File: src/rtl/popcount_frame_acc_pkg.sv
`default_nettype none
// ============================================================================
// Module  : popcount_frame_acc_pkg
// Brief   : Shared state encoding and widths for the frame popcount stage.
// Revision: 1.0 - initial release
// ============================================================================
package popcount_frame_acc_pkg;

  // Width of a single-word one-count (0..32 fits in 6 bits).
  localparam int POP_W = 6;

  // Width of the frame word counter and the out_words port.
  localparam int WORDS_W = 8;

  // Frame state encoding.
  localparam logic [0:0] ACCUM = 1'b0;
  localparam logic [0:0] HOLD  = 1'b1;

endpackage : popcount_frame_acc_pkg
`default_nettype wire

File: src/rtl/for_test.sv
`default_nettype none
// ============================================================================
// Module  : for_test
// Brief   : Combinational one-count of a 32-bit word.
// Revision: 1.0 - initial release
// ============================================================================
module for_test (
  input  logic [31:0] in,
  output logic [31:0] sum
);

  // Sum every bit of the input word.
  always_comb begin
    sum = '0;
    for (int i = 0; i < 32; i++) begin
      sum = sum + {31'd0, in[i]};
    end
  end

endmodule : for_test
`default_nettype wire

File: src/rtl/popcount_frame_acc.sv
`default_nettype none
// ============================================================================
// Module  : popcount_frame_acc
// Brief   : Counts set bits per input word and accumulates them over a frame
//           of up to FRAME_LEN words; the frame total and word count are
//           presented on a held valid/ready output.
// Revision: 1.0 - initial release
// ============================================================================
module popcount_frame_acc
  import popcount_frame_acc_pkg::*;
#(
  parameter int FRAME_LEN = 8,
  parameter int ACC_W     = 16
) (
  input  logic                 clk,
  input  logic                 reset,
  input  logic                 in_valid,
  output logic                 in_ready,
  input  logic [31:0]          in_data,
  input  logic                 in_last,
  output logic                 out_valid,
  input  logic                 out_ready,
  output logic [ACC_W-1:0]     out_total,
  output logic [WORDS_W-1:0]   out_words
);

  // Counter value of the final word slot of a full frame.
  localparam logic [WORDS_W-1:0] LAST_IDX = WORDS_W'(FRAME_LEN - 1);

  logic [0:0]         state_q, state_d;
  logic [ACC_W-1:0]   acc_q, acc_d;
  logic [WORDS_W-1:0] cnt_q, cnt_d;
  logic [ACC_W-1:0]   total_q, total_d;
  logic [WORDS_W-1:0] words_q, words_d;

  logic [31:0]        w_sum;
  logic [POP_W-1:0]   w_pop;
  logic [ACC_W-1:0]   w_pop_ext;
  logic [ACC_W-1:0]   w_acc_sum;
  logic               w_hs;
  logic               w_close;
  logic               w_sum_unused;

  for_test u_for_test (
    .in  (in_data),
    .sum (w_sum)
  );

  // A 32-bit word has at most 32 ones, so only the low bits carry information.
  assign w_pop        = w_sum[POP_W-1:0];
  assign w_sum_unused = ^w_sum[31:POP_W];
  assign w_pop_ext    = {{(ACC_W-POP_W){1'b0}}, w_pop};
  assign w_acc_sum    = acc_q + w_pop_ext;

  assign in_ready  = (state_q == ACCUM);
  assign out_valid = (state_q == HOLD);

  assign w_hs    = in_valid && in_ready;
  // Either a full frame or an early in_last closes; both at once close only once.
  assign w_close = (cnt_q == LAST_IDX) || in_last;

  // State, accumulator and result registers; reset discards any partial frame.
  always_ff @(posedge clk or posedge reset) begin
    if (reset) begin
      state_q <= ACCUM;
      acc_q   <= '0;
      cnt_q   <= '0;
      total_q <= '0;
      words_q <= '0;
    end else begin
      state_q <= state_d;
      acc_q   <= acc_d;
      cnt_q   <= cnt_d;
      total_q <= total_d;
      words_q <= words_d;
    end
  end

  // Next-state and datapath: accumulate in ACCUM, hold the result in HOLD.
  always_comb begin
    state_d = state_q;
    acc_d   = acc_q;
    cnt_d   = cnt_q;
    total_d = total_q;
    words_d = words_q;
    if (state_q == ACCUM) begin
      if (w_hs) begin
        if (w_close) begin
          total_d = w_acc_sum;
          words_d = cnt_q + 8'd1;
          acc_d   = '0;
          cnt_d   = '0;
          state_d = HOLD;
        end else begin
          acc_d = w_acc_sum;
          cnt_d = cnt_q + 8'd1;
        end
      end
    end else begin
      // Result stays stable until taken; input reopens on the following cycle.
      if (out_ready) begin
        state_d = ACCUM;
      end
    end
  end

  // Results are registered and retained after the downstream accepts them.
  assign out_total = total_q;
  assign out_words = words_q;

endmodule : popcount_frame_acc
`default_nettype wire

File: config.mk
export PLATFORM = asap7
export DESIGN_NAME = popcount_frame_acc
export DESIGN_NICKNAME = d
export VERILOG_FILES = /design/src/rtl/popcount_frame_acc_pkg.sv /design/src/rtl/for_test.sv /design/src/rtl/popcount_frame_acc.sv
export SDC_FILE = /design/constraint.sdc
export NUM_CORES = 1
export LEC_CHECK = 0
export ABC_AREA = 1
export ABC_CLOCK_PERIOD_IN_PS = 1100
export BUFFER_PORTS_ARGS = -buffer_cell BUFx2_ASAP7_75t_R
export CORE_ASPECT_RATIO = 0.8
export CORE_MARGIN = 1
export CORE_UTILIZATION = 60
export CORNER = BC
export DETAILED_ROUTE_END_ITERATION = 7
export HOLD_SLACK_MARGIN = 3.0
export PLACE_DENSITY = 0.84
export SLEW_MARGIN = 20
export SYNTH_ARGS = -nofsm -noshare
export SYNTH_HDL_FRONTEND = slang
export SYNTH_HIERARCHICAL = 1
export SYNTH_MINIMUM_KEEP_SIZE = 0
export SYNTH_SLANG_ARGS = --single-unit
File: constraint.sdc
# times in ps, capacitances in fF
create_clock -name clk -period 1100 [get_ports clk]
set_input_delay 165 -clock clk [delete_from_list [all_inputs] [get_ports clk]]
set_output_delay 165 -clock clk [all_outputs]
set_load 5 [all_outputs]
==> metrics.txt <==
Worst EP arrival=750 ps; initial drt markers=65; vias in the first global route=3,540; most frequent cells in the layout=INVx1, BUFx2, DFFASRHQNx1, TIEHIx1, NOR2x1; CP Capture Type=flip-flop; clock slew at reported path FFs=32 ps; WL M2=307 um; cell count after synthesis=401; port bufs=62; I/O pins=63; largest net degree at the start of global routing=50; fin crit share=0.655; grt ovf=0; per-cell routed wire length=1.54 um; mapped cell area=53.2 sq um; RSZ-0062 raised after global routing=false; commonest non-fill, non-tap cell in the layout=INVx1; Pre-antenna DRT Iters=4; Slew HR=0.526; Most Frequent Cell on Critical Path=FAx1; CTS tree=done; fin nets=571; total CTS buffers=5; worst hold path cell count=1; core area=84.9 sq um; DRC Markers=0; filler cell count=440; latest clock arrival within the worst-skew pair=44 ps; max frequency=1390 MHz; Syn Area/Cell=0.133 sq um; GPL Wtd Cong=0.546; H-tree depth=2; kind of critical path=in2reg; slowest stage delay, CP=65 ps; r2r setup slk=775 ps; Tightest Hold Check Type=reg2reg; R2R cell count=6; effective utilization at floorplan=0.627; vias post-DR=3,461; Max Slew Vio Count=0; hold path startpoint=acc_q[1]$_DFFE_PP0P_; share of layout cells above drive strength 1=0.269; Setup violations, final=0; Antenna diodes=0; final worst path period need=720 ps; cts hold-fix bufs=0; Setup Skew=5.72 ps; final hold vios=0; critical path startpoint category=input port; yosys warns=33; # resized after CTS=0; clock sink count=49; worst reg2reg startpoint=out_valid$_DFF_PP0_; CP max FO=4; status=finished clean; row cnt=30; worst-case clock buffer depth=2; DIE AREA=131 sq um; Area Overhead vs Synth=15.5%; Least-Margin Pin Slew=152 ps; die width=12.5 um; Antenna Nets Post-Route=0; DIE HEIGHT=10.4 um; CP max stage cell=FAx1; WL M3=451 um; setup TNS=0 ps; Post-CTS Setup Inserts=0; HPWL Detailed=715 um; routed wl M4=78 um; CTS Root Cell=BUFx2; Worst Hold End=acc_q[1]$_DFFE_PP0P_; FF-to-FF End=out_total[15]$_DFFE_PP0P_; Worst EP required=1129 ps; first-pass GRT wire length=1530 um; total wire length=878 um; vias per cell=6.07; gr usage total=0.0881; maxcap violations=0
## worst max-delay path: cells and delay by family
family	cells	cell delay [ps]
fa+ha+maj	8	267
buf+inv	9	126
simple gates	5	84
xor+xnor	2	67
compound gates	3	36
## metrics by stage
step,cell area (sq um),hold slack [ps],instances,setup slack (ps),utilization
4_1_cts,61.4,41.2,570,376,0.724
3_3_place_gp,60.8,41.6,562,348,0.717
2_1_floorplan,55.2,40.5,448,381,-
3_5_place_dp,60.8,41.6,562,330,0.717
5_1_grt,61.4,42.9,570,356,0.724
6_report,61.4,41.5,570,380,0.724
## routing by layer
layer,vias up,global-route usage,part of all wire
M1,1317,-,-
M2,1927,0.194,0.35
M3,171,0.183,0.51
M4,46,0.0273,0.089
M5,0,0.0269,0.047
M6,0,0,0
M7,-,0,0
## area by class of cell
type	instances	area, sq um	share of cell area
Multi-Input combinational cell	231	28.8	0.469
Timing Repair Buffer	64	4.69	0.0764
Inverter	109	4.84	0.0788
Sequential cell	49	18.6	0.302
Clock inverter	3	0.248	0.00403
Tap cell	60	1.75	0.0285
Clock buffer	5	0.365	0.00593
Tie cell	49	2.14	0.0349
## registers in the layout (all words and copies together) (netlist names)
signal and count:
out_valid 1, out_total 16, cnt_q 8, acc_q 16, out_words 8
## how the worst max path moves through the flow
| stage | from | end | cells past startpoint |
|---|---|---|---|
| 2_1_floorplan | in_data[10] | acc_q[14]$_DFFE_PP0P_ | 25 |
| 3_3_place_gp | in_data[10] | acc_q[14]$_DFFE_PP0P_ | 26 |
| 3_5_place_dp | in_data[10] | acc_q[14]$_DFFE_PP0P_ | 26 |
| 4_1_cts | in_data[10] | acc_q[15]$_DFFE_PP0P_ | 27 |
| 5_1_grt | in_data[10] | acc_q[8]$_DFFE_PP0P_ | 25 |
| 6_report | in_data[10] | acc_q[15]$_DFFE_PP0P_ | 27 |
Power is not shown: default switching activity piles up to over one toggle a cycle in this logic, so the estimate is an artifact.
